$ cat src/rtl/gb_timer_pkg.sv
// Shared types and constants for the DMG DIV/TIMA/TMA/TAC timer.
package gb_timer_pkg;

  localparam int RELOAD_DELAY = 4;
  localparam int DLY_W = (RELOAD_DELAY > 2) ? $clog2(RELOAD_DELAY) : 1;

  typedef enum logic [1:0] {
    ADDR_DIV  = 2'b00,
    ADDR_TIMA = 2'b01,
    ADDR_TMA  = 2'b10,
    ADDR_TAC  = 2'b11
  } tmr_addr_e;

  typedef enum logic [1:0] {
    RUN    = 2'b00,
    WAIT   = 2'b01,
    RELOAD = 2'b10
  } tmr_state_e;

  localparam logic [3:0] TAC_TAP_00 = 4'd9;
  localparam logic [3:0] TAC_TAP_01 = 4'd3;
  localparam logic [3:0] TAC_TAP_10 = 4'd5;
  localparam logic [3:0] TAC_TAP_11 = 4'd7;

  localparam logic [7:0] TAC_READ_MASK = 8'hF8;

  function automatic logic [3:0] tac_tap(input logic [1:0] sel);
    logic [3:0] bit_idx;
    unique case (sel)
      2'b00:   bit_idx = TAC_TAP_00;
      2'b01:   bit_idx = TAC_TAP_01;
      2'b10:   bit_idx = TAC_TAP_10;
      default: bit_idx = TAC_TAP_11;
    endcase
    return bit_idx;
  endfunction

endpackage

$ cat src/rtl/gb_timer_if.sv
// CPU-side register port of the timer (FF04-FF07).
interface gb_timer_if;
  logic       cs;
  logic       we;
  logic [1:0] addr;
  logic [7:0] wdata;
  logic [7:0] rdata;

  modport master (output cs, output we, output addr, output wdata, input rdata);
  modport slave  (input cs, input we, input addr, input wdata, output rdata);
endinterface

$ cat src/rtl/gb_timer_edge_sel.sv
// Selects the TAC tap of the system counter and flags its falling edge,
// which is what clocks TIMA on the DMG.
module tmr_edge_sel
  import gb_timer_pkg::*;
(
  input  logic        clk,
  input  logic        rst,
  input  logic [15:0] sys_cnt,
  input  logic [2:0]  tac,
  output logic        tick_fall
);

  logic tick_in;
  logic tick_prev;

  assign tick_in   = sys_cnt[tac_tap(tac[1:0])] & tac[2];
  assign tick_fall = tick_prev & ~tick_in;

  always_ff @(posedge clk or negedge rst) begin
    if (!rst) begin
      tick_prev <= 1'b0;
    end else begin
      tick_prev <= tick_in;
    end
  end

endmodule

$ cat src/rtl/gb_timer.sv
// DMG timer: DIV/TIMA/TMA/TAC register file with the delayed-reload
// overflow FSM that raises a one-clock timer interrupt request.
module gb_timer
  import gb_timer_pkg::*;
(
  input  logic       clk,
  input  logic       rst,
  gb_timer_if.slave  bus,
  output logic       timer_irq,
  output logic [7:0] div_out
);

  logic [15:0]      sys_cnt;
  logic [7:0]       tima;
  logic [7:0]       tma;
  logic [2:0]       tac;
  tmr_state_e       state;
  tmr_state_e       state_next;
  logic [DLY_W-1:0] dly_cnt;
  logic [DLY_W-1:0] dly_next;
  logic [7:0]       tima_next;
  logic [7:0]       rd_val;
  logic             tick_fall;
  logic             wr;
  logic             rd;
  logic             div_wr;
  logic             tima_wr;
  logic             tma_wr;
  logic             tac_wr;

  assign wr      = bus.cs & bus.we;
  assign rd      = bus.cs & ~bus.we;
  assign div_wr  = wr && (tmr_addr_e'(bus.addr) == ADDR_DIV);
  assign tima_wr = wr && (tmr_addr_e'(bus.addr) == ADDR_TIMA);
  assign tma_wr  = wr && (tmr_addr_e'(bus.addr) == ADDR_TMA);
  assign tac_wr  = wr && (tmr_addr_e'(bus.addr) == ADDR_TAC);

  assign div_out   = sys_cnt[15:8];
  assign timer_irq = (state == RELOAD);

  tmr_edge_sel u_edge_sel (
    .clk       (clk),
    .rst       (rst),
    .sys_cnt   (sys_cnt),
    .tac       (tac),
    .tick_fall (tick_fall)
  );

  // Overflow handling: TIMA sits at 00 while the reload is pending, and the
  // reload cycle takes TMA as it is being written on that same clock.
  always_comb begin
    state_next = state;
    dly_next   = dly_cnt;
    tima_next  = tima;
    unique case (state)
      RUN: begin
        if (tima_wr) begin
          tima_next = bus.wdata;
        end else if (tick_fall) begin
          if (tima == 8'hFF) begin
            tima_next  = 8'h00;
            state_next = WAIT;
            dly_next   = DLY_W'(RELOAD_DELAY - 1);
          end else begin
            tima_next = tima + 8'h01;
          end
        end
      end
      WAIT: begin
        if (tima_wr) begin
          tima_next  = bus.wdata;
          state_next = RUN;
        end else begin
          dly_next = dly_cnt - DLY_W'(1);
          if (dly_cnt <= DLY_W'(1)) begin
            state_next = RELOAD;
          end
        end
      end
      RELOAD: begin
        tima_next  = tma_wr ? bus.wdata : tma;
        state_next = RUN;
      end
      default: begin
        state_next = RUN;
      end
    endcase
  end

  always_ff @(posedge clk or negedge rst) begin
    if (!rst) begin
      state   <= RUN;
      dly_cnt <= '0;
      tima    <= 8'h00;
    end else begin
      state   <= state_next;
      dly_cnt <= dly_next;
      tima    <= tima_next;
    end
  end

  always_comb begin
    rd_val = 8'h00;
    unique case (tmr_addr_e'(bus.addr))
      ADDR_DIV:  rd_val = sys_cnt[15:8];
      ADDR_TIMA: rd_val = tima;
      ADDR_TMA:  rd_val = tma;
      default:   rd_val = TAC_READ_MASK | {5'b00000, tac};
    endcase
  end

  always_ff @(posedge clk or negedge rst) begin
    if (!rst) begin
      sys_cnt   <= 16'h0000;
      tma       <= 8'h00;
      tac       <= 3'b000;
      bus.rdata <= 8'h00;
    end else begin
      sys_cnt <= div_wr ? 16'h0000 : sys_cnt + 16'h0001;
      if (tma_wr) begin
        tma <= bus.wdata;
      end
      if (tac_wr) begin
        tac <= bus.wdata[2:0];
      end
      if (rd) begin
        bus.rdata <= rd_val;
      end
    end
  end

endmodule

$ cat src/flat_wrapper.sv
// flat-port wrapper written by rule: the top's interface ports become plain ports
module gb_timer_flat import gb_timer_pkg::*;
  (clk, rst, timer_irq, div_out, bus_cs, bus_we, bus_addr, bus_wdata, bus_rdata);
  gb_timer_if bus_i ();
  input  logic clk;
  input  logic rst;
  output logic timer_irq;
  output logic [7:0] div_out;
  input wire logic [$bits(bus_i.cs)-1:0] bus_cs;
  input wire logic [$bits(bus_i.we)-1:0] bus_we;
  input wire logic [$bits(bus_i.addr)-1:0] bus_addr;
  input wire logic [$bits(bus_i.wdata)-1:0] bus_wdata;
  output wire logic [$bits(bus_i.rdata)-1:0] bus_rdata;
  assign bus_i.cs = bus_cs;
  assign bus_i.we = bus_we;
  assign bus_i.addr = bus_addr;
  assign bus_i.wdata = bus_wdata;
  assign bus_rdata = bus_i.rdata;
  gb_timer u_core (.clk(clk), .rst(rst), .bus(bus_i), .timer_irq(timer_irq), .div_out(div_out));
endmodule
$ cat config.mk
export PLATFORM = ihp-sg13g2
export DESIGN_NAME = gb_timer_flat
export DESIGN_NICKNAME = d
export VERILOG_FILES = /design/src/rtl/gb_timer_pkg.sv /design/src/rtl/gb_timer_if.sv /design/src/rtl/gb_timer_edge_sel.sv /design/src/rtl/gb_timer.sv /design/src/flat_wrapper.sv
export SDC_FILE = /design/constraint.sdc
export NUM_CORES = 1
export LEC_CHECK = 0
export ABC_CLOCK_PERIOD_IN_PS = 1380
export BUFFER_PORTS_ARGS = -buffer_cell sg13g2_buf_4
export CORE_MARGIN = 24
export CORE_UTILIZATION = 55
export CTS_BUF_LIST = sg13g2_buf_8
export DETAILED_ROUTE_END_ITERATION = 10
export GPL_TIMING_DRIVEN = 0
export PLACE_DENSITY = 0.77
export RECOVER_POWER = 50
export SYNTH_ARGS = -nofsm -noshare
export SYNTH_HDL_FRONTEND = slang
export SYNTH_SLANG_ARGS = --single-unit
$ cat constraint.sdc
create_clock -name clk -period 1.38 [get_ports clk]
set_input_delay 0.345 -clock clk [delete_from_list [all_inputs] [get_ports clk]]
set_output_delay 0.345 -clock clk [all_outputs]
set_load 0.02 [all_outputs]
# [After elaboration in Yosys (flattened, before gate mapping)]
# Cells that the tools add are included.
[totals] reg_bits=48 output_inout_bits=17 input_bits=14 elab_cells=68
[op_classes] n_lt_le_gt_ge=2 addsub=3 n_eq_ne=15 muxes=22 reduce_logical=12 bitwise_logic=6
[ops] cell="one-hot mux 8 bit (3 select lines)" count=2
[ops] cell="2-to-1 mux 8 bit" count=5
[ops] cell="2-to-1 mux 2 bit" count=9
[ops] cell="adder 16 x 1 -> 16 bit, second input constant" count=1
[ops] cell="2-to-1 mux 16 bit" count=1
[ops] cell="one-hot mux 4 bit (3 select lines)" count=1
[ops] cell="adder 8 x 1 -> 8 bit, second input constant" count=1
[ops] cell="equality test 2 bit, second input constant" count=4
[ops] cell="equality test 8 bit, second input constant" count=1
[ops] cell="one-hot mux 2 bit (2 select lines)" count=2
[ops] cell="equality test 2 x 1 -> 1 bit, second input constant" count=3
[ops] cell="zero test 2 bit" count=3
[ops] cell="inequality test 2 x 1 -> 1 bit, second input constant" count=3
[ops] cell="inequality test 3 x 1 -> 1 bit, second input constant" count=2
[ops] cell="< comparator 4 x 5 -> 1 bit, second input constant" count=1
[ops] cell="AND reduction 5 bit" count=1
[ops] cell="bitwise AND 1 bit" count=4
[ops] cell="binary-select mux 1 bit (select 4 bit)" count=1
[ops] cell="logical AND 1 bit" count=4
[ops] cell="inequality test 2 bit, second input constant" count=2
[ops] cell="AND reduction 4 bit" count=1
[ops] cell="AND reduction 3 bit" count=1
[ops] cell="nonzero test 3 bit" count=1
[ops] cell="less-or-equal comparator 2 x 1 -> 1 bit, second input constant" count=1
[ops] cell="other kinds (4)" count=5

# [Logic depth before layout (Yosys ltp)]
# Gate-level depths: netlist of run 1.
[depth] word_depth=10 ltp_mapped=7 ltp_nobuf=6

# [By module]
# Synthesis of run 1 repeated with hierarchy kept, for this count alone.
[hier_totals] cells_unflattened=264 hier_area_um2=4613.9
[modules_own_cells] mod="gb_timer" instances=1 seq_area_each_um2=2302.5 area_each_um2=4503.2 cells_per_inst=259
[modules_own_cells] mod="tmr_edge_sel" instances=1 seq_area_each_um2=49.0 area_each_um2=110.7 cells_per_inst=5

# [Least setup slack after synthesis of run 1]
# OpenSTA, ideal clock, no wires.
[synth_timing] path_kind="input-to-reg" startpoint="input bus_addr[1]" endpoint="register u_core.tima[0]" required_time_ns=1.255 setup_ns=0.125 n_path_buf=1 path_slack_ns=0.196 arrival_time_ns=1.059 cell_stages=6 path_cell_list="nor2b_1 and2_1 buf_4 mux2_1 a221oi_1 a21oi_1"
[synth_via] elab_chain_cells=4 elab_cells_between_ends=10 cone_classes="eq/ne (4); mux (3); reduce/logical (3)"
[synth_lines] element="start: declaration" line="flat_wrapper.sv:11" text="input wire logic [$bits(bus_i.addr)-1:0] bus_addr;"
[synth_lines] element="equality test 2 x 1 -> 1 bit / equality test 2 bit (equally long branches)" line="gb_timer.sv:34, gb_timer.sv:35"
[synth_lines] element="logical AND 1 bit, on equally long branches" line="gb_timer.sv:34, gb_timer.sv:35"
[synth_lines] element="inequality test 3 x 1 -> 1 bit (no source line) (tied with other cells)"
[synth_lines] element="AND reduction 3 bit (no source line) / one-hot mux 8 bit (3 select lines) (equally long branches)"
[synth_lines] element="end signal: assignment" line="gb_timer.sv:98" text="tima <= tima_next;"
[synth_lines] element="end: declaration" line="gb_timer.sv:14" text="logic [7:0] tima;"
# Several ways; a longest one is shown, not always the timed one.
# A chain may end at the register's enable or synchronous reset.

# [Worst setup path in the final report of run 1]
[layout_timing] startpoint="register u_core.state[1]" endpoint="register u_core.tima[6]"
[layout_via] elab_chain_cells=3 elab_cells_between_ends=8 cone_classes="eq/ne (4); mux (1); reduce/logical (3)"
[layout_lines] element="start: declaration" line="gb_timer.sv:17" text="tmr_state_e state;"
[layout_lines] element="start signal: assignment" line="gb_timer.sv:96" text="state <= state_next;"
[layout_lines] element="equality test 2 x 1 -> 1 bit (tied with other cells)" line="gb_timer.sv:55" text="unique case (state)"
[layout_lines] element="inequality test 2 x 1 -> 1 bit (no source line) (tied with other cells)"
[layout_lines] element="AND reduction 3 bit (no source line)"
# Several ways; a longest one is shown, not always the timed one.

==> results of run 1 <==
[critical path: cells and delay by family (launching register included)]
kind	cells	cell delay (ns)
XOR/XNOR	1	0.12
AO/OA/AOI/OAI	3	0.25
AND/OR/NAND/NOR	1	0.19
buffers and inverters	4	0.43
flip-flops	1	0.17
[flip-flops by register name, summed over array words and instances (netlist names)]
name / count
u_core.tima: 8
u_core.sys_cnt: 16
u_core.u_edge_sel.tick_prev: 1
u_core.tma: 8
u_core.tac: 3
u_core.bus.rdata: 8
u_core.state: 2
u_core.dly_cnt: 2
[path summary, 6_finish.rpt]
| check | cells past startpoint | slack [ns] | end | from |
|---|---|---|---|---|
| setup reg to reg | 9 | 0.08 | u_core.tima[6] | u_core.state[1] |
| hold reg to reg | 1 | 0.31 | u_core.bus.rdata[4] | u_core.bus.rdata[4] |
| hold / removal | 1 | 0.31 | u_core.bus.rdata[4] | u_core.bus.rdata[4] |
| setup / recovery | 9 | 0.08 | u_core.tima[6] | u_core.state[1] |
| max in group asynchronous | 4 | 0.23 | u_core.sys_cnt[12] | rst |
| min in group asynchronous | 1 | 0.40 | u_core.u_edge_sel.tick_prev | rst |
[report_power, final]
group / switching (mW) / internal [mW]
registers: 0.205 / 2.31
clock network: 0.335 / 0.479
logic: 0.308 / 0.307
[metrics by stage]
step | hold WS (ns) | util | instance area (sq um)
after CTS | 0.317 | 0.658 | 5560
final | 0.313 | 0.646 | 5450
after global routing | 0.322 | 0.646 | 5450
after global placement | 0.295 | 0.617 | 5220
after detailed placement | 0.308 | 0.632 | 5340
after floorplan | 0.281 | - | 4780
[routing by layer]
layer	track usage	vias up	routed length [um]
Metal1	-	1108	-
Metal2	0.160	1002	4680
Metal3	0.0980	37	3910
Metal4	0	0	222
Metal5	0	-	0
[cell usage in the layout (no fill, tap or decap), drive strengths merged, types with 5 or more instances in the layout]
| master | count |
|---|---|
| o21ai | 30 |
| nand4 | 6 |
| nor3 | 9 |
| a221oi | 6 |
| mux2 | 21 |
| nand2 | 11 |
| dfrbpq | 48 |
| a21oi | 10 |
| nor2b | 10 |
| inv | 11 |
| nand3 | 8 |
| nor2 | 25 |
| xor2 | 8 |
| buf | 79 |
| xnor2 | 8 |
| a21o | 5 |
| and2 | 8 |
| nand2b | 5 |
[area by class of cell]
| type | instances | area share |
|---|---|---|
| flip-flops and latches | 48 | 0.431 |
| multi-input cells | 191 | 0.399 |
| repair buffers | 47 | 0.0832 |
| clock buffers | 9 | 0.0389 |
| plain buffers | 23 | 0.0373 |
| inverters | 11 | 0.0110 |
[repair_timing]
action	4_1_cts	5_1_grt
pin swaps	0	1
endpoints found under the setup margin	5	22
resized for setup	2	7
endpoints found under the hold margin	0	0
[kinds of logic (layout without fill, tap and decap cells)]
kind of cell    after synthesis  in the layout  share of synthesized area
xor+xnor                     16             16                     0.0486
flops                        48             48                      0.492
buf+inv                      34             90                     0.0550
compound gates               55             55                      0.116
mux                          24             24                      0.104
simple gates                 96             96                      0.184
==> flow_metrics.py, run 1 <==
metrics = {
    "route": {
        "routed_via_density": 6.53,
        "drc": 0,
        "antenna_left": 0,
        "wire_per_inst_um": 26.8,
        "first_iter_violations": 125,
        "dr.pass1.iters": 4,
        "wl_um": 8810,
        "num_vias": 2147,
    },
    "timing": {
        "max_freq_ghz": 0.770,
        "setup_viol": 0,
        "drv_slew": 0,
        "period_share": 0.941,
        "drv_fanout": 0,
        "fin_crit_ns": 1.30,
        "worst_slew_pin_slew_ns": 0.288,
        "worst_slack_ns": 0.0820,
        "relSlewSlack": 0.885,
        "tns_ns": 0,
        "rsz0062_at_grt": "false",
        "fin_skew_ns": 0.00278,
        "hold_viol_final": 0,
    },
    "floorplan": {
        "rows": 24,
        "fp.coreArea_sq_um": 8450,
        "die_x_um": 141,
        "tap_cells": 0,
        "die_area_sq_um": 19900,
        "start_util": 0.566,
        "die-height_um": 141,
        "ioPinCount": 31,
    },
    "clock_network": {
        "cts_setup_buffers": 0,
        "path_clk_slew_ns": 0.03,
        "clockBufferDepth": 2,
        "cts_tree": "built",
        "htree_levels": 3,
        "ctsHoldBuffers": 0,
        "clkLatencyLatePin_ns": 0.17,
        "cts_sinks": 48,
        "cts_root_buf": "buf_8",
        "cts_buffers": 9,
    },
    "run": {
        "maxCapViolations": 0,
    },
    "final_layout": {
        "seq_area_sq_um": 2350,
        "nets": 345,
        "fillCellCount": 439,
        "fin_cells": 329,
        "layout-drive-gt1-share": 0.119,
        "multi_input_area_sq_um": 2170,
        "diodes": 0,
        "syn_to_final_growth_pct": 14.1,
    },
    "global_route": {
        "grt_pass1_wl_um": 14000,
        "antenna_found_initial": 0,
        "grt_usage": 0.0627,
        "grt_overflow": 0,
        "grt_start_max_net_pins": 9,
        "grt_pass1_vias": 2180,
    },
    "place": {
        "placed_cells": 320,
        "portBuffers": 30,
        "pre_cts_slack_ns": -0.165,
        "gp_congestion": 0.487,
        "dpl.hpwl_um": 6780,
    },
    "synthesis": {
        "synthTopCellsByArea": "dfrbpq_1, mux2_1, o21ai_1",
        "yosys_warnings": 1,
        "yosys.cell_types.count": 32,
        "yosysSeqAreaShare": 0.492,
        "avgSynthCellArea_sq_um": 17.5,
        "synth_nets": 287,
        "yosysTopAreaCell": "dfrbpq_1",
        "syn_inst": 273,
        "synth.cell_area_sq_um": 4780,
        "ys.flop_type": "dfrbpq_1",
        "synth_top_cell_area_share": 0.492,
        "synth_commonest_cells": "dfrbpq_1, o21ai_1, nor2_1",
        "yosysMostFrequentCell": "dfrbpq_1",
        "ys_ff_latch": 48,
    },
    "worst_setup_path": {
        "end_kind": "flop",
        "cp.required_ns": 1.42,
        "cp.arrival_ns": 1.34,
        "crit_path_max_fanout": 8,
        "crit_path_cell_trace": "buf_4, buf_2, xnor2_1, o21ai_1, buf_2, buf_1, nor4_1, a221oi_1, o21ai_1",
        "critPathSlowestCell": "nor4_1",
        "worstSetupPathType": "reg2reg",
        "critPathMaxStageDelay_ns": 0.19,
        "start_kind": "flop",
    },
    "power_and_ir_drop": {
        "peakVddDrop_v": 0.00632,
        "p_leak_nw": 215,
        "p_per_area_nw_per_um2": 722,
        "p_total_mw": 3.94,
    },
    "min_path": {
        "hold_path_class": "reg2reg",
    },
    "outcome": {
        "outcome": "complete, no violations",
    },
}
Power figures use the tool's default switching activity.
==> run 2: changes to the inputs <==
- PLACE_DENSITY: 0.77 -> 0.8
- RECOVER_POWER: 50 -> unset
==> run 2 against run 1 <==
Effect of this change:
- final cell count is 0.61% higher
- sequential power hardly changed
- flip-flop and latch count stayed put
- clock power is 0.5% higher
- wire length is 1.6% higher
- design area is 2.5% higher
- largest cell class unchanged
- fmax is 1.3% higher
==> flow_metrics.py, run 2 (same netlist as run 1, synthesis figures left out) <==
metrics = {
    "outcome": {
        "outcome": "complete, no violations",
    },
    "worst_setup_path": {
        "critPathMaxStageDelay_ns": 0.16,
        "critPathSlowestCell": "buf_1",
        "cp.required_ns": 1.42,
        "cp.arrival_ns": 1.32,
        "end_kind": "flop",
        "start_kind": "input port",
        "worstSetupPathType": "in2reg",
        "crit_path_max_fanout": 8,
        "crit_path_cell_trace": "buf_4, nand3_1, buf_1, o21ai_1, buf_2, buf_1, nand2b_1, nand3_1, o21ai_1",
    },
    "timing": {
        "worst_slew_pin_slew_ns": 0.237,
        "drv_slew": 0,
        "fin_crit_ns": 1.28,
        "relSlewSlack": 0.906,
        "period_share": 0.929,
        "fin_skew_ns": 0.00274,
        "fin_hold_ws_ns": 0.315,
        "tns_ns": 0,
        "hold_viol_final": 0,
        "drv_fanout": 0,
        "max_freq_ghz": 0.780,
        "setup_viol": 0,
    },
    "global_route": {
        "grt_pass1_vias": 2159,
        "grt_pass1_wl_um": 14300,
        "antenna_found_initial": 0,
        "grt_overflow": 0,
        "grt_start_max_net_pins": 9,
        "grt_usage": 0.0651,
    },
    "clock_network": {
        "cts_buffers": 9,
        "htree_levels": 3,
        "clkLatencyLatePin_ns": 0.17,
        "cts_root_buf": "buf_8",
        "clockBufferDepth": 2,
        "cts_sinks": 48,
        "cts_tree": "built",
        "path_clk_slew_ns": 0.03,
    },
    "route": {
        "wl_um": 8960,
        "wire_per_inst_um": 27.1,
        "antenna_left": 0,
        "drc": 0,
        "dr.pass1.iters": 4,
        "first_iter_violations": 188,
        "routed_via_density": 6.56,
        "num_vias": 2170,
    },
    "floorplan": {
        "die-height_um": 141,
        "ioPinCount": 31,
        "fp.coreArea_sq_um": 8450,
        "start_util": 0.566,
        "die_x_um": 141,
        "die_area_sq_um": 19900,
        "tap_cells": 0,
        "rows": 24,
    },
    "final_layout": {
        "design_area_sq_um": 5590,
        "diodes": 0,
        "final_cell_mix": "dfrbpq_1, buf_4, buf_1, o21ai_1, nor2_1",
        "fin_cells": 331,
        "largest_register": "u_core.sys_cnt",
        "nets": 347,
        "largest_register_ffs": 16,
        "final_common_cell": "dfrbpq_1",
        "syn_to_final_growth_pct": 16.9,
        "postLayoutCoreUtil": 0.662,
        "layout-drive-gt1-share": 0.166,
    },
    "place": {
        "dpl.hpwl_um": 6800,
        "gp_congestion": 0.502,
        "portBuffers": 30,
        "placed_cells": 321,
        "place_area_sq_um": 5350,
    },
    "power_and_ir_drop": {
        "p_per_area_nw_per_um2": 717,
        "peakVddDrop_v": 0.00514,
        "p_leak_nw": 215,
    },
    "min_path": {
        "hold_path_class": "reg2reg",
    },
    "run": {
        "maxCapViolations": 0,
    },
}
==> run 2: final cells by class <==
cell class              count  area, sq um
plain buffers              23          203
clock buffers               9          212
fillers                   419         2860
inverters                  11         59.9
multi-input cells         191         2170
flip-flops and latches     48         2350
repair buffers             49          590
==> run 2: final timing paths <==
path / startpoint / end / slack, ns / depth (start not counted)
setup / recovery: bus_we / u_core.tima[5] / 0.1 / 9
hold / removal: u_core.dly_cnt[0] / u_core.dly_cnt[0] / 0.32 / 2
setup reg to reg: u_core.state[1] / u_core.tima[6] / 0.1 / 9
hold reg to reg: u_core.dly_cnt[0] / u_core.dly_cnt[0] / 0.32 / 2
max in group asynchronous: rst / u_core.tima[4] / 0.49 / 3
min in group asynchronous: rst / u_core.state[1] / 0.62 / 2
==> run 2: layer usage <==
| layer | track usage | routed length (um) | vias up |
|---|---|---|---|
| Metal2 | 0.167 | 4480 | 969 |
| Metal1 | - | - | 1115 |
| Metal4 | 0.00258 | 571 | 0 |
| Metal3 | 0.0988 | 3910 | 86 |
| Metal5 | 0 | 0 | - |
==> run 2: worst max-delay path: cells and delay by family <==
family | cells | cell delay [ns]
AO/OA/AOI/OAI | 2 | 0.21
buffers and inverters | 4 | 0.48
AND/OR/NAND/NOR | 3 | 0.28
==> run 2: report_power, final <==
part	internal (mW)	switching [mW]
clock network	0.479	0.339
logic	0.353	0.321
registers	2.31	0.213
total	3.14	0.873
==> run 2: per-stage QoR <==
stage	setup slack [ns]	total power, mW
after CTS	0.0202	4.01
after global placement	0.0199	3.14
after global routing	-0.00131	4.19
after floorplan	0.196	2.91
after detailed placement	-0.159	3.18
final	0.0985	4.01
==> run 2: timing repair <==
item,in CTS,in global routing
setup endpoints to repair,5,22
hold buffers,0,0
cloned,0,0
pin swaps,0,1
setup buffers,0,1
resized for setup,2,6
==> run 3: changes to the inputs <==
==> constraint.sdc (replaced) <==
create_clock -name clk -period 1.38 [get_ports clk]
set_input_delay 0.069 -clock clk [delete_from_list [all_inputs] [get_ports clk]]
set_output_delay 0.069 -clock clk [all_outputs]
set_load 0.02 [all_outputs]
==> run 3 against run 2 <==
Effect of this change:
- design area about the same
- fmax about the same
- die area unchanged
- clock skew about the same
- final cell count unchanged
- global-route usage unchanged
- clock power about the same
- sequential share of layout area about the same
- critical path type is now reg2reg
- largest cell class unchanged
- largest power group unchanged
==> flow_metrics.py, run 3 (same netlist as run 1, synthesis figures left out) <==
metrics = {
    "clock_network": {
        "clockBufferDepth": 2,
        "cts_buffers": 9,
        "cts_sinks": 48,
        "clkLatencyLatePin_ns": 0.17,
        "ctsHoldBuffers": 0,
        "path_clk_slew_ns": 0.03,
        "cts_tree": "built",
        "htree_levels": 3,
        "cts_root_buf": "buf_8",
    },
    "global_route": {
        "grt_pass1_vias": 2159,
        "grt_pass1_wl_um": 14300,
        "grt_usage": 0.0651,
        "grt_overflow": 0,
        "antenna_found_initial": 0,
        "grt_start_max_net_pins": 9,
    },
    "timing": {
        "worst_slew_pin_slew_ns": 0.262,
        "hold_viol_final": 0,
        "period_share": 0.929,
        "drv_fanout": 0,
        "fin_skew_ns": 0.00254,
        "drv_slew": 0,
        "fin_crit_ns": 1.28,
        "max_freq_ghz": 0.780,
        "tns_ns": 0,
        "setup_viol": 0,
        "relSlewSlack": 0.896,
    },
    "place": {
        "portBuffers": 30,
        "dpl.hpwl_um": 6800,
        "place_area_sq_um": 5350,
        "gp_congestion": 0.502,
    },
    "final_layout": {
        "largest_register": "u_core.sys_cnt",
        "nets": 347,
        "final_common_cell": "dfrbpq_1",
        "layout-drive-gt1-share": 0.160,
        "diodes": 0,
        "final_cell_mix": "dfrbpq_1, buf_4, buf_1",
        "design_area_sq_um": 5590,
        "postLayoutCoreUtil": 0.661,
        "syn_to_final_growth_pct": 16.9,
        "largest_register_ffs": 16,
    },
    "floorplan": {
        "die-height_um": 141,
        "fp.coreArea_sq_um": 8450,
        "die_area_sq_um": 19900,
        "ioPinCount": 31,
        "rows": 24,
        "start_util": 0.566,
        "die_x_um": 141,
        "tap_cells": 0,
    },
    "worst_setup_path": {
        "regToRegStartpoint": "u_core.state[1]",
        "crit_path_max_fanout": 8,
        "r2r.worst_path.cells": 9,
        "end_kind": "flop",
        "start_kind": "flop",
        "cp.required_ns": 1.42,
        "cp.arrival_ns": 1.33,
        "crit_path_start": "u_core.state[1]",
        "r2r_end": "u_core.tima[6]",
        "worstSetupPathType": "reg2reg",
        "r2r_setup_slack_ns": 0.1,
    },
    "route": {
        "antenna_left": 0,
        "drc": 0,
        "wl_um": 8920,
        "dr.pass1.iters": 4,
        "wire_per_inst_um": 27.0,
        "num_vias": 2167,
        "routed_via_density": 6.55,
        "first_iter_violations": 147,
    },
    "min_path": {
        "min_to": "u_core.tac[2]",
        "holdCritStartpoint": "bus_wdata[2]",
        "hold-path-cell-count": 2,
        "hold_path_class": "in2reg",
    },
    "outcome": {
        "outcome": "complete, no violations",
    },
    "power_and_ir_drop": {
        "p_leak_nw": 216,
        "p_per_area_nw_per_um2": 717,
        "p_total_mw": 4.01,
        "peakVddDrop_v": 0.00514,
    },
    "run": {
        "maxCapViolations": 0,
    },
}
==> run 3: changes by cell type in the layout (fill, tap and decap cells not counted) <==
cell / before / now
buf_2: 8 / 6
buf_1: 30 / 32
==> run 3: critical path: stages (launching register included) <==
cell and delay, ns:
dfrbpq_1 0.17, buf_4 0.08, buf_2 0.12, xnor2_1 0.13, o21ai_1 0.07, buf_2 0.09, buf_1 0.14, nor4_1 0.18
a221oi_1 0.07, o21ai_1 0.09
==> run 3: layer usage <==
metal	global-route usage	routed length [um]
Metal2	0.167	4450
Metal3	0.0988	3940
Metal4	0.00258	532
Metal5	0	0
==> run 3: final cells by class <==
| class | instances | area, sq um |
|---|---|---|
| buffer | 23 | 203 |
| clock buffer | 9 | 212 |
| fill | 418 | 2860 |
| inverter | 11 | 59.9 |
| multi-input combinational | 191 | 2170 |
| sequential | 48 | 2350 |
| timing repair buffer | 49 | 586 |
==> run 3: worst max path at each step <==
| stage | to | slack, ns | cells after the start |
|---|---|---|---|
| after floorplan | u_core.sys_cnt[11] | 0.31 | 6 |
| final | u_core.tima[6] | 0.1 | 9 |
| after global placement | u_core.dly_cnt[1] | 0.15 | 5 |
| after detailed placement | u_core.tima[5] | -0.09 | 10 |
| after CTS | u_core.tima[5] | 0.02 | 10 |
| after global routing | u_core.tima[2] | -0.001 | 10 |
==> run 3: through the flow <==
stage	cells	hold slack (ns)	worst slack, ns
after detailed placement	321	0.269	-0.0946
after CTS	330	0.0827	0.0202
final	331	0.0998	0.0985
after global placement	303	0.272	0.154
after global routing	331	0.0856	-0.00131
after floorplan	273	0.166	0.307
==> run 3: power by group <==
group	internal (mW)	switching, mW
Clock	0.479	0.339
Combinational	0.352	0.320
Sequential	2.31	0.212
Total	3.14	0.871
==> run 3: repair_timing <==
item | CTS | global route
pin swaps | 0 | 1
resized for setup | 2 | 4
cloned | 0 | 0
endpoints found under the setup margin | 5 | 10
setup buffers | 0 | 1
